This design was run with a modified .lib file in place of the original IHP SG13G2 PDK's. Gate delays, capacitances and power were changed (see the excerpt below), so these are not the results of the original IHP SG13G2. The PDK's .lef, .gds and wire RC files are unchanged.

### src/rtl/ex_mem_wb_pipe.sv
// EX/MEM and MEM/WB pipeline registers with hold, bubble insertion and load-use stall request.
// Optional statistics counters enabled by defining PIPE_STAT_EN.
module ex_mem_wb_pipe #(
  parameter int unsigned DATA_W = 32,
  parameter int unsigned REG_W  = 5
) (
  input  logic              clk,
  input  logic              rst,
  input  logic              hold,
  input  logic              ex_bubble,
  input  logic [REG_W-1:0]  ex_rd,
  input  logic              ex_we,
  input  logic              ex_memtoreg,
  input  logic              ex_memwrite,
  input  logic [DATA_W-1:0] ex_alu,
  input  logic [DATA_W-1:0] ex_sdata,
  input  logic [REG_W-1:0]  id_ra,
  input  logic [REG_W-1:0]  id_rb,
  input  logic [DATA_W-1:0] mem_rdata,
  output logic [REG_W-1:0]  Rd,
  output logic              WE,
  output logic [DATA_W-1:0] mem_alu,
  output logic              mem_memtoreg,
  output logic              mem_memwrite,
  output logic [DATA_W-1:0] mem_sdata,
  output logic [REG_W-1:0]  RW,
  output logic              WB,
  output logic [DATA_W-1:0] wb_data,
`ifdef PIPE_STAT_EN
  output logic [31:0]       bubble_cnt,
  output logic [31:0]       hold_cnt,
`endif
  output logic              stall_req
);

  logic [REG_W-1:0]  rd_q, rd_d;
  logic              we_q, we_d;
  logic [DATA_W-1:0] alu_q, alu_d;
  logic              memtoreg_q, memtoreg_d;
  logic              memwrite_q, memwrite_d;
  logic [DATA_W-1:0] sdata_q, sdata_d;
  logic [REG_W-1:0]  rw_q, rw_d;
  logic              wb_q, wb_d;
  logic [DATA_W-1:0] wbdata_q, wbdata_d;

  // Next-state: hold freezes both stages, bubble only zeroes EX/MEM.
  always_comb begin
    rd_d       = rd_q;
    we_d       = we_q;
    alu_d      = alu_q;
    memtoreg_d = memtoreg_q;
    memwrite_d = memwrite_q;
    sdata_d    = sdata_q;
    rw_d       = rw_q;
    wb_d       = wb_q;
    wbdata_d   = wbdata_q;
    if (!hold) begin
      if (ex_bubble) begin
        rd_d       = '0;
        we_d       = 1'b0;
        alu_d      = '0;
        memtoreg_d = 1'b0;
        memwrite_d = 1'b0;
        sdata_d    = '0;
      end else begin
        rd_d       = ex_rd;
        // $0 must never look like a forwarding source
        we_d       = ex_we & (ex_rd != '0);
        alu_d      = ex_alu;
        memtoreg_d = ex_memtoreg;
        memwrite_d = ex_memwrite;
        sdata_d    = ex_sdata;
      end
      rw_d     = rd_q;
      wb_d     = we_q;
      wbdata_d = memtoreg_q ? mem_rdata : alu_q;
    end
  end

  always_ff @(posedge clk or posedge rst) begin
    if (rst) begin
      rd_q       <= '0;
      we_q       <= 1'b0;
      alu_q      <= '0;
      memtoreg_q <= 1'b0;
      memwrite_q <= 1'b0;
      sdata_q    <= '0;
      rw_q       <= '0;
      wb_q       <= 1'b0;
      wbdata_q   <= '0;
    end else begin
      rd_q       <= rd_d;
      we_q       <= we_d;
      alu_q      <= alu_d;
      memtoreg_q <= memtoreg_d;
      memwrite_q <= memwrite_d;
      sdata_q    <= sdata_d;
      rw_q       <= rw_d;
      wb_q       <= wb_d;
      wbdata_q   <= wbdata_d;
    end
  end

  assign Rd           = rd_q;
  assign WE           = we_q;
  assign mem_alu      = alu_q;
  assign mem_memtoreg = memtoreg_q;
  assign mem_memwrite = memwrite_q;
  assign mem_sdata    = sdata_q;
  assign RW           = rw_q;
  assign WB           = wb_q;
  assign wb_data      = wbdata_q;

  // A load result is only available after MEM, so a dependent ID instruction must stall.
  assign stall_req = ex_memtoreg & ex_we & (ex_rd != '0) &
                     ((ex_rd == id_ra) | (ex_rd == id_rb)) & ~ex_bubble;

`ifdef PIPE_STAT_EN
  logic [31:0] bubble_cnt_q, hold_cnt_q;

  always_ff @(posedge clk or posedge rst) begin
    if (rst) begin
      bubble_cnt_q <= '0;
      hold_cnt_q   <= '0;
    end else begin
      if (!hold && ex_bubble) bubble_cnt_q <= bubble_cnt_q + 32'd1;
      if (hold)               hold_cnt_q   <= hold_cnt_q + 32'd1;
    end
  end

  assign bubble_cnt = bubble_cnt_q;
  assign hold_cnt   = hold_cnt_q;
`endif

endmodule

### config.mk
export PLATFORM = ihp-sg13g2
export DESIGN_NAME = ex_mem_wb_pipe
export DESIGN_NICKNAME = d
export VERILOG_FILES = /design/src/rtl/ex_mem_wb_pipe.sv
export SDC_FILE = /design/constraint.sdc
export NUM_CORES = 1
export LEC_CHECK = 0
export ABC_AREA = 1
export BUFFER_PORTS_ARGS = -buffer_cell sg13g2_buf_4
export CORE_MARGIN = 25
export CORE_UTILIZATION = 46
export DETAILED_ROUTE_END_ITERATION = 16
export LIB_FILES = /design/modified/sg13g2_stdcell_typ_1p20V_25C.lib
export PLACE_DENSITY = 0.78
export RECOVER_POWER = 100
export SLEW_MARGIN = 20
export SYNTH_ARGS = -nofsm -noshare
export SYNTH_HDL_FRONTEND = slang
export SYNTH_SLANG_ARGS = --single-unit
### constraint.sdc
create_clock -name clk -period 3.74 [get_ports clk]
set_input_delay 0.187 -clock clk [delete_from_list [all_inputs] [get_ports clk]]
set_output_delay 0.187 -clock clk [all_outputs]
set_load 0.005 [all_outputs]
### ihp-sg13g2_excerpts/config.mk
# Some lines of ihp-sg13g2/config.mk
# The design's config.mk overrides what is set with ?=.
export DONT_USE_CELLS += \
sg13g2_lgcp_1 \
sg13g2_sighold \
sg13g2_slgcp_1 \
sg13g2_dfrbp_2
export CORE_MARGIN ?= 17.5
export PLACE_DENSITY ?= 0.65
export MIN_ROUTING_LAYER    ?= Metal2
export MAX_ROUTING_LAYER    ?= Metal5
### ihp-sg13g2_excerpts/tech.lef
# Some lines of ihp-sg13g2/lef/sg13g2_tech.lef
LAYER Metal1
  TYPE ROUTING ;
  DIRECTION HORIZONTAL ;
  PITCH 0.42 ;
  WIDTH 0.16 ;
END Metal1
LAYER Metal2
  TYPE ROUTING ;
  DIRECTION VERTICAL ;
  PITCH 0.48 ;
  WIDTH 0.20 ;
END Metal2
LAYER Metal3
  TYPE ROUTING ;
  DIRECTION HORIZONTAL ;
  PITCH 0.42 ;
  WIDTH 0.20 ;
END Metal3
LAYER Metal4
  TYPE ROUTING ;
  DIRECTION VERTICAL ;
  PITCH 0.48 ;
  WIDTH 0.20 ;
END Metal4
LAYER Metal5
  TYPE ROUTING ;
  DIRECTION HORIZONTAL ;
  PITCH 0.42 ;
  WIDTH 0.20 ;
END Metal5
# Some lines of ihp-sg13g2/lef/sg13g2_stdcell.lef
SITE CoreSite
  CLASS CORE ;
  SIZE 0.48 BY 3.78 ;
END CoreSite
### ihp-sg13g2_excerpts/setRC.tcl
# Some lines of ihp-sg13g2/setRC.tcl
# kohm/um and pF/um, for estimates until the routed wires are extracted.
set_layer_rc -layer Metal2 -resistance 2.53519E-03 -capacitance 1.69121E-04
set_layer_rc -layer Metal3 -resistance 1.54329E-03 -capacitance 1.82832E-04
set_layer_rc -layer Metal4 -resistance 6.31424E-04 -capacitance 1.66454E-04
set_layer_rc -layer Metal5 -resistance 6.84051E-04 -capacitance 8.57431E-05
set_wire_rc -signal -resistance 2.07259E-03 -capacitance 1.73072E-04
set_wire_rc -clock -resistance 2.48603E-03 -capacitance 1.44812E-04
### ihp-sg13g2_excerpts/modified/cells.lib
/* modified .lib (not the original values) */
/* Excerpt of the modified library that the flow read. It holds, for a selection of cell families,
   the type with the most total area after synthesis of run 1. It also covers part of the worst
   setup path after synthesis of run 1. Some of that path's arcs have their delay table, with only
   the index points near the path's slews and loads. Where several tables fit an arc's edges, the
   slowest sets its delay; tables that set no delay on this path are left out. Further tables are
   examples, with their first few index points only. Other cells, attributes and tables are omitted.
   */
/* /design/modified/sg13g2_stdcell_typ_1p20V_25C.lib (modified) */
library (sg13g2_stdcell_typ_1p20V_25C) {
  delay_model : table_lookup;
  capacitive_load_unit (1,pf);
  leakage_power_unit : "1pW";
  time_unit : "1ns";
  voltage_unit : "1V";
  nom_voltage : 1.2;
  power_lut_template (POWER_7x7ds1) {
    variable_1 : input_transition_time;
    variable_2 : total_output_net_capacitance;
  }
  lu_table_template (TIMING_DELAY_7x7ds1) {
    variable_1 : input_net_transition;
    variable_2 : total_output_net_capacitance;
  }
  power_lut_template (passive_POWER_7x1ds1) {
    variable_1 : input_transition_time;
  }
  cell (sg13g2_buf_4) {
    area : 14.5152;
    cell_leakage_power : 752.299;
    pin (X) {
      direction : "output";
      function : "A";
      max_capacitance : 1.2;
      timing () {
        related_pin : "A";
        timing_sense : positive_unate;
        timing_type : combinational;
        cell_rise (TIMING_DELAY_7x7ds1) {
          index_1 ("0.0186, 0.0966");
          index_2 ("0.001, 0.0936");
          values ( \
            "0.0354314, 0.073236", \
            "0.056281, 0.094677" \
          );
        }
      }
    }
    pin (A) {
      direction : "input";
      capacitance : 0.00388726;
    }
  }
  cell (sg13g2_dfrbpq_1) {
    area : 48.9888;
    cell_leakage_power : 602.409;
    pin (Q) {
      direction : "output";
      function : "IQ";
      max_capacitance : 0.3;
      timing () {
        related_pin : "CLK";
        timing_sense : non_unate;
        timing_type : rising_edge;
        cell_rise (TIMING_DELAY_7x7ds1) {
          index_1 ("0.0186, 0.0966, 0.174");
          index_2 ("0.001, 0.0234, 0.039");
          values ( \
            "0.129739, 0.183891, 0.219844", \
            "0.160923, 0.215553, 0.251601", \
            "0.182228, 0.236757, 0.272797" \
          );
        }
      }
    }
    pin (CLK) {
      direction : "input";
      capacitance : 0.00213265;
      internal_power () {
        rise_power (passive_POWER_7x1ds1) {
          index_1 ("0.0186, 0.0966, 0.174");
          values ( \
            "0.0176749, 0.0170568, 0.017099" \
          );
        }
      }
    }
    pin (D) {
      direction : "input";
      capacitance : 0.00109311;
    }
    pin (RESET_B) {
      direction : "input";
      capacitance : 0.00391673;
    }
    ff (IQ,IQN) {
      clear : "RESET_B'";
      clocked_on : "CLK";
      next_state : "D";
    }
  }
  cell (sg13g2_inv_1) {
    area : 5.4432;
    cell_leakage_power : 112.776;
    pin (Y) {
      direction : "output";
      function : "!(A)";
      max_capacitance : 0.3;
      timing () {
        related_pin : "A";
        timing_sense : negative_unate;
        timing_type : combinational;
        cell_rise (TIMING_DELAY_7x7ds1) {
          index_1 ("0.0186, 0.0966");
          index_2 ("0.001, 0.0234");
          values ( \
            "0.0201534, 0.083199", \
            "0.0390367, 0.124831" \
          );
        }
      }
    }
    pin (A) {
      direction : "input";
      capacitance : 0.00344094;
    }
  }
  cell (sg13g2_mux2_1) {
    area : 18.144;
    cell_leakage_power : 359.655;
    pin (X) {
      direction : "output";
      function : "(!S*A0)+(S*A1)";
      max_capacitance : 0.3;
      timing () {
        related_pin : "A0";
        timing_sense : positive_unate;
        timing_type : combinational;
        cell_rise (TIMING_DELAY_7x7ds1) {
          index_1 ("0.0186, 0.0966, 0.174");
          index_2 ("0.001, 0.0234");
          values ( \
            "0.0443246, 0.0839456", \
            "0.0642493, 0.104057", \
            "0.0778078, 0.118117" \
          );
        }
      }
      internal_power () {
        related_pin : "S";
        rise_power (POWER_7x7ds1) {
          index_1 ("0.0186, 0.0966, 0.174");
          index_2 ("0.001, 0.0234, 0.039");
          values ( \
            "0.0149767, 0.0156047, 0.01565", \
            "0.014826, 0.0154221, 0.0155185", \
            "0.0147745, 0.0152538, 0.0153554" \
          );
        }
      }
    }
    pin (A0) {
      direction : "input";
      capacitance : 0.00247469;
    }
    pin (A1) {
      direction : "input";
      capacitance : 0.0025673;
    }
    pin (S) {
      direction : "input";
      capacitance : 0.00449478;
    }
  }
  cell (sg13g2_nand2_1) {
    area : 7.2576;
    cell_leakage_power : 129.993;
    pin (Y) {
      direction : "output";
      function : "!(A*B)";
      max_capacitance : 0.3;
      timing () {
        related_pin : "A";
        timing_sense : negative_unate;
        timing_type : combinational;
        cell_fall (TIMING_DELAY_7x7ds1) {
          index_1 ("0.0186, 0.0966");
          index_2 ("0.001, 0.0234, 0.039");
          values ( \
            "0.0171851, 0.0707609, 0.107093", \
            "0.0301708, 0.0943914, 0.131201" \
          );
        }
      }
    }
    pin (A) {
      direction : "input";
      capacitance : 0.00346312;
    }
    pin (B) {
      direction : "input";
      capacitance : 0.00357374;
    }
  }
  cell (sg13g2_nand3_1) {
    area : 9.072;
    pin (Y) {
      direction : "output";
      function : "!(A*B*C)";
      max_capacitance : 0.3;
      timing () {
        related_pin : "B";
        timing_sense : negative_unate;
        timing_type : combinational;
        cell_fall (TIMING_DELAY_7x7ds1) {
          index_1 ("0.0186, 0.0966, 0.174");
          index_2 ("0.001, 0.0234, 0.039");
          values ( \
            "0.0303894, 0.107527, 0.160537", \
            "0.0452015, 0.127147, 0.180425", \
            "0.054969, 0.145128, 0.199336" \
          );
        }
      }
    }
    pin (A) {
      direction : "input";
      capacitance : 0.00345572;
    }
    pin (B) {
      direction : "input";
      capacitance : 0.00361139;
    }
    pin (C) {
      direction : "input";
      capacitance : 0.003575;
    }
  }
  cell (sg13g2_nor2_1) {
    area : 7.2576;
    cell_leakage_power : 106.142;
    pin (Y) {
      direction : "output";
      function : "!(A+B)";
      max_capacitance : 0.3;
      timing () {
        related_pin : "A";
        timing_sense : negative_unate;
        timing_type : combinational;
        cell_rise (TIMING_DELAY_7x7ds1) {
          index_1 ("0.0186, 0.0966, 0.174");
          index_2 ("0.001, 0.0234");
          values ( \
            "0.0310414, 0.127959", \
            "0.0485518, 0.15099", \
            "0.0580663, 0.171085" \
          );
        }
      }
    }
    pin (A) {
      direction : "input";
      capacitance : 0.00364882;
    }
    pin (B) {
      direction : "input";
      capacitance : 0.00350287;
    }
  }
  cell (sg13g2_o21ai_1) {
    area : 9.072;
    cell_leakage_power : 265.944;
    pin (Y) {
      direction : "output";
      function : "!((A1+A2)*B1)";
      max_capacitance : 0.3;
      timing () {
        related_pin : "A1";
        timing_sense : negative_unate;
        timing_type : combinational;
        cell_rise (TIMING_DELAY_7x7ds1) {
          index_1 ("0.0186, 0.0966, 0.174");
          index_2 ("0.001, 0.0234, 0.039");
          values ( \
            "0.0334207, 0.111813, 0.165492", \
            "0.0476741, 0.128016, 0.181836", \
            "0.056942, 0.141882, 0.1959" \
          );
        }
      }
      internal_power () {
        related_pin : "B1";
        rise_power (POWER_7x7ds1) {
          index_1 ("0.0186, 0.0966, 0.174");
          index_2 ("0.001, 0.0234, 0.039");
          values ( \
            "0.00312431, 0.00407176, 0.00405769", \
            "0.00284137, 0.00363633, 0.00370822", \
            "0.00311492, 0.00336946, 0.00362101" \
          );
        }
      }
    }
    pin (A1) {
      direction : "input";
      capacitance : 0.00289953;
    }
    pin (A2) {
      direction : "input";
      capacitance : 0.00287292;
    }
    pin (B1) {
      direction : "input";
      capacitance : 0.00276028;
    }
  }
  cell (sg13g2_xor2_1) {
    area : 14.5152;
    cell_leakage_power : 360.393;
    pin (X) {
      direction : "output";
      function : "(A^B)";
      max_capacitance : 0.3;
      timing () {
        related_pin : "A";
        timing_sense : positive_unate;
        timing_type : combinational;
        when : "!B";
        cell_fall (TIMING_DELAY_7x7ds1) {
          index_1 ("0.0186, 0.0966, 0.174");
          index_2 ("0.001, 0.0234, 0.039");
          values ( \
            "0.050841, 0.0865302, 0.10707", \
            "0.0676176, 0.103895, 0.124537", \
            "0.0788933, 0.116176, 0.13696" \
          );
        }
      }
    }
    pin (A) {
      direction : "input";
      capacitance : 0.00448131;
    }
    pin (B) {
      direction : "input";
      capacitance : 0.00400578;
    }
  }
}
The following results are with the modified .lib, not the original.
Use of the excerpt's cells after synthesis of run 1 --
Cells by type:
- dfrbpq_1 | number 110, area 5388.8 um^2
- o21ai_1 | number 101, area 916.3 um^2
- mux2_1 | number 34, area 616.9 um^2
- nand2_1 | number 82, area 595.1 um^2
- inv_1 | number 70, area 381.0 um^2
- nand3_1 | number 34, area 308.4 um^2
- buf_4 | number 8, area 116.1 um^2
- xor2_1 | number 7, area 101.6 um^2
- nor2_1 | number 8, area 58.1 um^2
- types not in the excerpt (11) | number 39, area 428.2 um^2
- total | number 493, area 8910.5 um^2

Worst setup path after synthesis of run 1, arc by arc --
OpenSTA, ideal clock, no wires.
Launch: path kind input -> output, arrival at the input port 0.1870 ns
Arcs:
- xor2_1 | arc A to X, edge in and out fall to fall, input slew 0.0000 ns, load 0.0037 pF, arc delay 0.0511 ns
- nor2_1 | arc A to Y, edge in and out fall to rise, input slew 0.0235 ns, load 0.0037 pF, arc delay 0.0440 ns
- nand3_1 | arc B to Y, edge in and out rise to fall, input slew 0.0371 ns, load 0.0034 pF, arc delay 0.0423 ns
- nand2_1 | arc A to Y, edge in and out fall to rise, input slew 0.0318 ns, load 0.0035 pF, arc delay 0.0193 ns
- nand2_1 | arc A to Y, edge in and out rise to fall, input slew 0.0158 ns, load 0.0034 pF, arc delay 0.0224 ns
- inv_1 | arc A to Y, edge in and out fall to rise, input slew 0.0191 ns, load 0.0050 pF, arc delay 0.0316 ns
At the end point: data arrival time 0.3977 ns, required time 3.5530 ns, slack 3.1553 ns

The following results are with the modified .lib, not the original.
==> impl_metrics.py, run 1 <==
metrics = {
    "sta": {
        "holdWs_ns": 0.142,
        "skew_ns": 0.00537,
        "drv_fanout": 1,
        "max_freq_ghz": 1.23,
        "timing.final.setup_violations": 0,
        "tightest_slew_ns": 0.152,
        "maxSlewHeadroom_pct": 93.9,
        "period_utilization_pct": 21.7,
        "setup_repair_after_global_routing_missed_its_margin": "no",
        "final-max-slew-violation-count": 0,
        "hold_viol": 0,
        "period_minus_slack_ns": 0.812,
        "post_route_setup_tns_ns": 0,
    },
    "routing": {
        "drt-pass1-iter-count": 4,
        "routed_wl_um": 23500,
        "post_drt_via_cell_ratio": 5.42,
        "vias": 4177,
        "drc_errors": 0,
        "routedWlPerCell_um": 30.5,
        "ant_nets": 0,
        "detail_route.iter0.violations": 195,
    },
    "layout": {
        "nFillCells": 864,
        "area_growth_pct": 45.3,
        "final_core_utilization_pct": 68.6,
        "antenna_cells_inserted": 0,
        "nets": 888,
        "share_of_cells_above_drive_strength_1_pct": 17.4,
    },
    "critical_path": {
        "worst_path_largest_cell_delay_ns": 0.10,
        "worst-r2r-cell-count": 7,
        "timing.critical_path.cells": "dlygate4sd2_1, inv_1, buf_1, buf_1, buf_1, buf_1, buf_1",
        "path_common_cell": "sg13g2_buf_1",
        "buffering_stage_count_on_the_worst_path_with_inverters_included": 7,
        "crit_cells": 7,
        "critPathRequiredTime_ns": 3.76,
        "ff2ff_setup_slack_ns": 3.00,
        "critical-path-slowest-cell": "sg13g2_dlygate4sd2_1",
        "cp_endpoint_kind": "asynchronous set/reset pin",
        "worst_setup_path_start_kind": "primary input",
        "timing.critical_path.max_delay_family": "buffers and inverters",
        "reg2reg_from": "mem_memtoreg",
        "timing_worst_setup_path_type": "in2async",
        "worst_r2r_endpoint": "wb_data[14]",
        "crit_fanout": 8,
        "crit_arrival_ns": 0.83,
    },
    "floorplanning": {
        "num_io_pins": 229,
        "floorplan.tapcells": 0,
        "die_width_um": 189,
        "floorplan.rows": 36,
        "floorplan.initialDensity_pct": 47.2,
        "floorplan.die.height_um": 189,
        "core-area_mm2": 0.0189,
        "fp.dieArea_mm2": 0.0358,
    },
    "power_and_ir_drop": {
        "clock_power_share_pct": 27.0,
        "power_frac_comb_pct": 10.2,
        "peakVddDrop_mv": 4.75,
        "switching_power_mw": 0.484,
        "sw_ratio_pct": 10.8,
        "power.static_leakage_nw": 783,
        "power.share.sequential_pct": 62.8,
        "internal_power_mw": 4.01,
        "power.density_cell_area_mw_per_mm2": 347,
    },
    "min_path": {
        "min_path_type": "in2reg",
        "timing.hold.worst_endpoint": "mem_alu[5]",
        "hold_path_startpoint": "ex_alu[5]",
        "min_path_cells": 3,
    },
    "clocking": {
        "ctsLongestPathBuffers": 2,
        "cts_repair_resize_count": 0,
        "path_clk_slew_ns": 0.01,
        "cts-htree-levels": 4,
        "tritoncts": "done",
        "cts.sink_count": 110,
        "cts_hold_buffers": 0,
        "numCtsBuffers": 17,
        "clkLatencyLatePin_ns": 0.14,
        "cts_root_buf": "sg13g2_buf_8",
        "post_cts_repair_timing_setup_buffer_count": 0,
    },
    "synthesis": {
        "post-synth-top-area-cell": "sg13g2_dfrbpq_1",
        "synth.distinct_cells": 20,
        "synthesis.area_mm2": 0.00891,
        "yosys.area_share.xor_xnor_pct": 1.63,
        "synthesis.nets": 611,
        "post_synthesis_instance_total": 493,
        "share_of_the_synthesized_area_in_compound_gates_ao_oa_aoi_oai_pct": 10.3,
        "syn-mean-instance-area_um2": 18.1,
        "yosysSeqAreaShare_pct": 60.5,
        "post-synth-top-count-cell": "sg13g2_dfrbpq_1",
        "yosys_warnings": 1,
        "post-synth-top-area-fraction_pct": 60.5,
        "synth_comb_area_leader": "simple AND/OR/NAND/NOR gates",
        "netlist_top_cells_count": "sg13g2_dfrbpq_1 (110), sg13g2_o21ai_1 (101), sg13g2_nand2_1 (82), sg13g2_inv_1 (70)",
        "synth_mux_area_share_pct": 6.92,
        "yosys_register_bits": 110,
        "synth-main-ff-cell": "sg13g2_dfrbpq_1",
        "synth_top_cells_by_area": "sg13g2_dfrbpq_1 (60%), sg13g2_o21ai_1 (10%), sg13g2_mux2_1 (6.9%)",
        "simple_gate_area_share_of_the_yosys_netlist_pct": 11.9,
    },
    "place": {
        "dp_hpwl_um": 20100,
        "port-buffer-count": 228,
        "place_congestion": 0.616,
    },
    "global_routing": {
        "antenna_found_initial": 0,
        "overflow": 0,
        "grt_start_max_net_pins": 17,
        "grt_pass1_wl_um": 35100,
        "grt_use_total_pct": 8.77,
        "grt_pass1_vias": 4644,
    },
    "run_status": {
        "violations": "fanout limit",
        "status": "finished with violations",
    },
    "flow_run": {
        "max_cap_violations": 0,
    },
}
layout make-up:
type | count | area (um2) | area share, %
Clock buffer | 19 | 764 | 5.90
Inverter | 74 | 406 | 3.14
Multi-Input combinational cell | 279 | 2730 | 21.1
Sequential cell | 110 | 5390 | 41.6
Timing Repair Buffer | 288 | 3660 | 28.3
power by group through the flow:
stage               logic (mW)  registers [mW]  clock network [mW]
detailed placement       0.496            2.84                   0
floorplan                0.173            2.83                   0
finish                   0.457            2.82                1.21
global route             0.492            2.83                1.26
global placement         0.487            2.84                   0
CTS                      0.498            2.83                1.23
kinds of logic (layout without fill, tap and decap cells):
logic type / count (synthesis) / in the layout
AO/OA/AOI/OAI: 101 / 101
multiplexers: 34 / 34
XOR/XNOR: 10 / 10
buffers and inverters: 104 / 381
flip-flops: 110 / 110
AND/OR/NAND/NOR: 134 / 134
state kept, by name (all words and copies together), names as in the netlist:
register and cells:
mem_memwrite 1, mem_memtoreg 1, RW 5, mem_sdata 32
WB 1, mem_alu 32, Rd 5, WE 1
wb_data 32
placed cells by master (no fill, tap or decap):
cell type | synthesis | layout
sg13g2_xor2_1 | 7 | 7
sg13g2_mux2_1 | 34 | 34
sg13g2_nand3_1 | 34 | 34
sg13g2_buf_1 | 6 | 74
sg13g2_buf_8 | 4 | 1
sg13g2_dlygate4sd2_1 | 0 | 102
sg13g2_o21ai_1 | 101 | 101
sg13g2_nor2_1 | 8 | 8
sg13g2_dfrbpq_1 | 110 | 110
sg13g2_nand2_1 | 82 | 83
sg13g2_nand2b_1 | 4 | 4
sg13g2_inv_2 | 2 | 2
sg13g2_inv_1 | 70 | 72
sg13g2_xnor2_1 | 3 | 3
sg13g2_nor2b_1 | 4 | 4
sg13g2_nor2_2 | 1 | 1
sg13g2_buf_16 | 0 | 16
sg13g2_buf_4 | 8 | 114
tightest hold or removal path, stage by stage:
cell	delay, ns
sg13g2_buf_4	0.03
sg13g2_nand3_1	0.02
sg13g2_o21ai_1	0.02
routing by layer:
layer	routed length (um)	up-vias	part of all wire (%)	GRT usage (%)
Metal5	0	-	0	0
Metal4	107	0	0.46	0
Metal3	11900	31	50	15.7
Metal2	11500	1929	49	19.8
Metal1	-	2217	-	-
worst max path at each step:
| stage | end | slack, ns | startpoint |
|---|---|---|---|
| after global placement | mem_alu[4] | 2.89 | rst |
| after global routing | wb_data[4] | 2.86 | rst |
| final | mem_alu[4] | 2.93 | rst |
| after CTS | mem_alu[4] | 3.00 | rst |
| after detailed placement | wb_data[4] | 2.86 | rst |
| after floorplan | RW[0] | 1.99 | rst |
metrics by stage:
stage / total power [mW] / setup slack [ns] / cell area [um2] / std cells
CTS: 4.56 / 3.00 / 13100 / 770
global placement: 3.33 / 2.89 / 12300 / 751
global route: 4.58 / 2.86 / 12900 / 770
detailed placement: 3.34 / 2.86 / 12300 / 751
floorplan: 3.01 / 1.99 / 8910 / 493
finish: 4.49 / 2.93 / 12900 / 770
(Power assumes the default switching activity.)
==> run 2, diff against run 1 <==
==> constraint.sdc (replaced) <==
create_clock -name clk -period 0.8 [get_ports clk]
set_input_delay 0.04 -clock clk [delete_from_list [all_inputs] [get_ports clk]]
set_output_delay 0.04 -clock clk [all_outputs]
set_load 0.005 [all_outputs]
The following results are with the modified .lib, not the original.
==> impl_metrics.py, run 2 (synthesized netlist as in run 1, its figures left out) <==
metrics = {
    "floorplanning": {
        "num_io_pins": 229,
        "floorplan.initialDensity_pct": 47.2,
        "die_width_um": 189,
        "core-area_mm2": 0.0189,
        "fp.dieArea_mm2": 0.0358,
        "floorplan.die.height_um": 189,
        "floorplan.tapcells": 0,
        "floorplan.rows": 36,
    },
    "sta": {
        "period_utilization_pct": 77.0,
        "tightest_slew_ns": 0.213,
        "final-max-slew-violation-count": 0,
        "post_route_setup_tns_ns": 0,
        "holdWs_ns": 0.00912,
        "skew_ns": 0.00356,
        "drv_fanout": 1,
        "setup_repair_after_global_routing_missed_its_margin": "no",
        "period_minus_slack_ns": 0.616,
        "max_freq_ghz": 1.62,
        "hold_viol": 0,
        "layout_setup_ws_ns": 0.184,
        "maxSlewHeadroom_pct": 91.5,
        "timing.final.setup_violations": 0,
    },
    "critical_path": {
        "crit_fanout": 8,
        "critPathRequiredTime_ns": 0.76,
        "worst-r2r-cell-count": 5,
        "worst_setup_path_endpoint": "stall_req",
        "timing_worst_setup_path_type": "in2out",
        "worst_r2r_endpoint": "wb_data[25]",
        "buffering_stage_count_on_the_worst_path_with_inverters_included": 5,
        "timing.critical_path.max_delay_family": "buffers and inverters",
        "crit_arrival_ns": 0.58,
        "crit_cells": 8,
        "worst_path_largest_cell_delay_ns": 0.10,
        "critical-path-slowest-cell": "sg13g2_dlygate4sd2_1",
        "timing.critical_path.cells": "dlygate4sd2_1, inv_1, buf_1, nand2_1, nor2_1, nand2_1, inv_1, dlygate4sd2_1",
        "reg2reg_from": "mem_memtoreg",
        "worst_setup_path_start_kind": "primary input",
        "ff2ff_setup_slack_ns": 0.23,
        "cp_endpoint_kind": "output port",
        "timing.critical_path.from": "ex_bubble",
    },
    "clocking": {
        "path_clk_slew_ns": 0.01,
        "cts_root_buf": "sg13g2_buf_8",
        "numCtsBuffers": 17,
        "post_cts_repair_timing_setup_buffer_count": 0,
        "cts-htree-levels": 4,
        "cts.sink_count": 110,
        "ctsLongestPathBuffers": 2,
        "cts_repair_resize_count": 0,
        "tritoncts": "done",
        "clkLatencyLatePin_ns": 0.14,
    },
    "power_and_ir_drop": {
        "clock_power_share_pct": 26.8,
        "power_frac_comb_pct": 10.8,
        "sw_ratio_pct": 10.9,
        "switching_power_mw": 2.30,
        "internal_power_mw": 18.9,
        "power.static_leakage_nw": 757,
        "peakVddDrop_mv": 18.0,
        "power.share.sequential_pct": 62.4,
        "power.density_cell_area_mw_per_mm2": 1560,
    },
    "run_status": {
        "violations": "fanout limit",
        "status": "finished with violations",
    },
    "layout": {
        "nFillCells": 807,
        "share_of_cells_above_drive_strength_1_pct": 16.5,
        "final_common_cell": "sg13g2_buf_4",
        "area_growth_pct": 51.9,
        "layout.cell_area.non_filler_mm2": 0.0135,
        "nets": 929,
        "antenna_cells_inserted": 0,
        "commonest_cells_after_routing_fill_and_taps_aside": "sg13g2_buf_4 (114), sg13g2_dfrbpq_1 (110), sg13g2_o21ai_1 (101)",
    },
    "global_routing": {
        "grt_use_total_pct": 9.17,
        "grt_pass1_vias": 4672,
        "grt_start_max_net_pins": 17,
        "grt_pass1_wl_um": 36200,
        "overflow": 0,
        "antenna_found_initial": 0,
    },
    "place": {
        "postPlaceCellArea_mm2": 0.0123,
        "port-buffer-count": 228,
        "placement.setup.worst_slack_ns": 0.220,
        "place_congestion": 0.611,
        "dp_hpwl_um": 20000,
    },
    "routing": {
        "post_drt_via_cell_ratio": 5.40,
        "routed_wl_um": 24500,
        "vias": 4383,
        "ant_nets": 0,
        "drc_errors": 0,
        "drt-pass1-iter-count": 4,
        "routedWlPerCell_um": 30.3,
        "detail_route.iter0.violations": 294,
    },
    "min_path": {
        "min_path_type": "in2reg",
    },
    "flow_run": {
        "max_cap_violations": 0,
    },
}
==> run 2: worst min-delay path: stages <==
cell and delay (ns):
sg13g2_buf_4 0.03, sg13g2_inv_1 0.02, sg13g2_o21ai_1 0.03
==> run 2: metal layers <==
| metal | vias to the layer above | wire length, um | track usage (%) |
|---|---|---|---|
| Metal4 | 0 | 320 | 0 |
| Metal1 | 2306 | - | - |
| Metal3 | 61 | 11400 | 14.9 |
| Metal5 | - | 0 | 0 |
| Metal2 | 2016 | 12800 | 22.6 |
==> run 2: worst min path at each step <==
| stage | slack (ns) | start | depth (start not counted) | endpoint |
|---|---|---|---|---|
| global placement | 0.13 | ex_alu[24] | 3 | mem_alu[24] |
| floorplan | 0.10 | ex_alu[22] | 2 | mem_alu[22] |
| CTS | 0.0002 | ex_sdata[25] | 3 | mem_sdata[25] |
| finish | 0.009 | ex_sdata[25] | 3 | mem_sdata[25] |
| detailed placement | 0.13 | ex_alu[23] | 3 | mem_alu[23] |
| global route | 0.002 | ex_sdata[16] | 3 | mem_sdata[16] |
==> run 2: stage by stage <==
step	util [%]	total power, mW	instances
finish	71.7	21.2	811
global route	71.7	21.6	811
global placement	65.3	15.6	755
CTS	72.2	21.4	807
detailed placement	65.3	15.6	755
floorplan	-	14.0	493
==> run 2: layout make-up <==
type / instances / area, um2 / area share [%]
Inverter: 74 / 406 / 3.00
Clock buffer: 19 / 764 / 5.64
Timing Repair Buffer: 329 / 4250 / 31.4
Sequential cell: 110 / 5390 / 39.8
Multi-Input combinational cell: 279 / 2730 / 20.2
==> run 2: power groups by stage <==
| stage | logic [mW] | registers, mW | clock network [mW] |
|---|---|---|---|
| floorplan | 0.810 | 13.2 | 0 |
| global placement | 2.29 | 13.3 | 0 |
| detailed placement | 2.33 | 13.3 | 0 |
| CTS | 2.48 | 13.2 | 5.73 |
| global route | 2.45 | 13.2 | 5.91 |
| finish | 2.29 | 13.2 | 5.67 |
==> run 2: timing repair <==
item,4_1_cts,5_1_grt
endpoints found under the hold margin,33,4
hold buffers,33,4
endpoints found under the setup margin,0,0
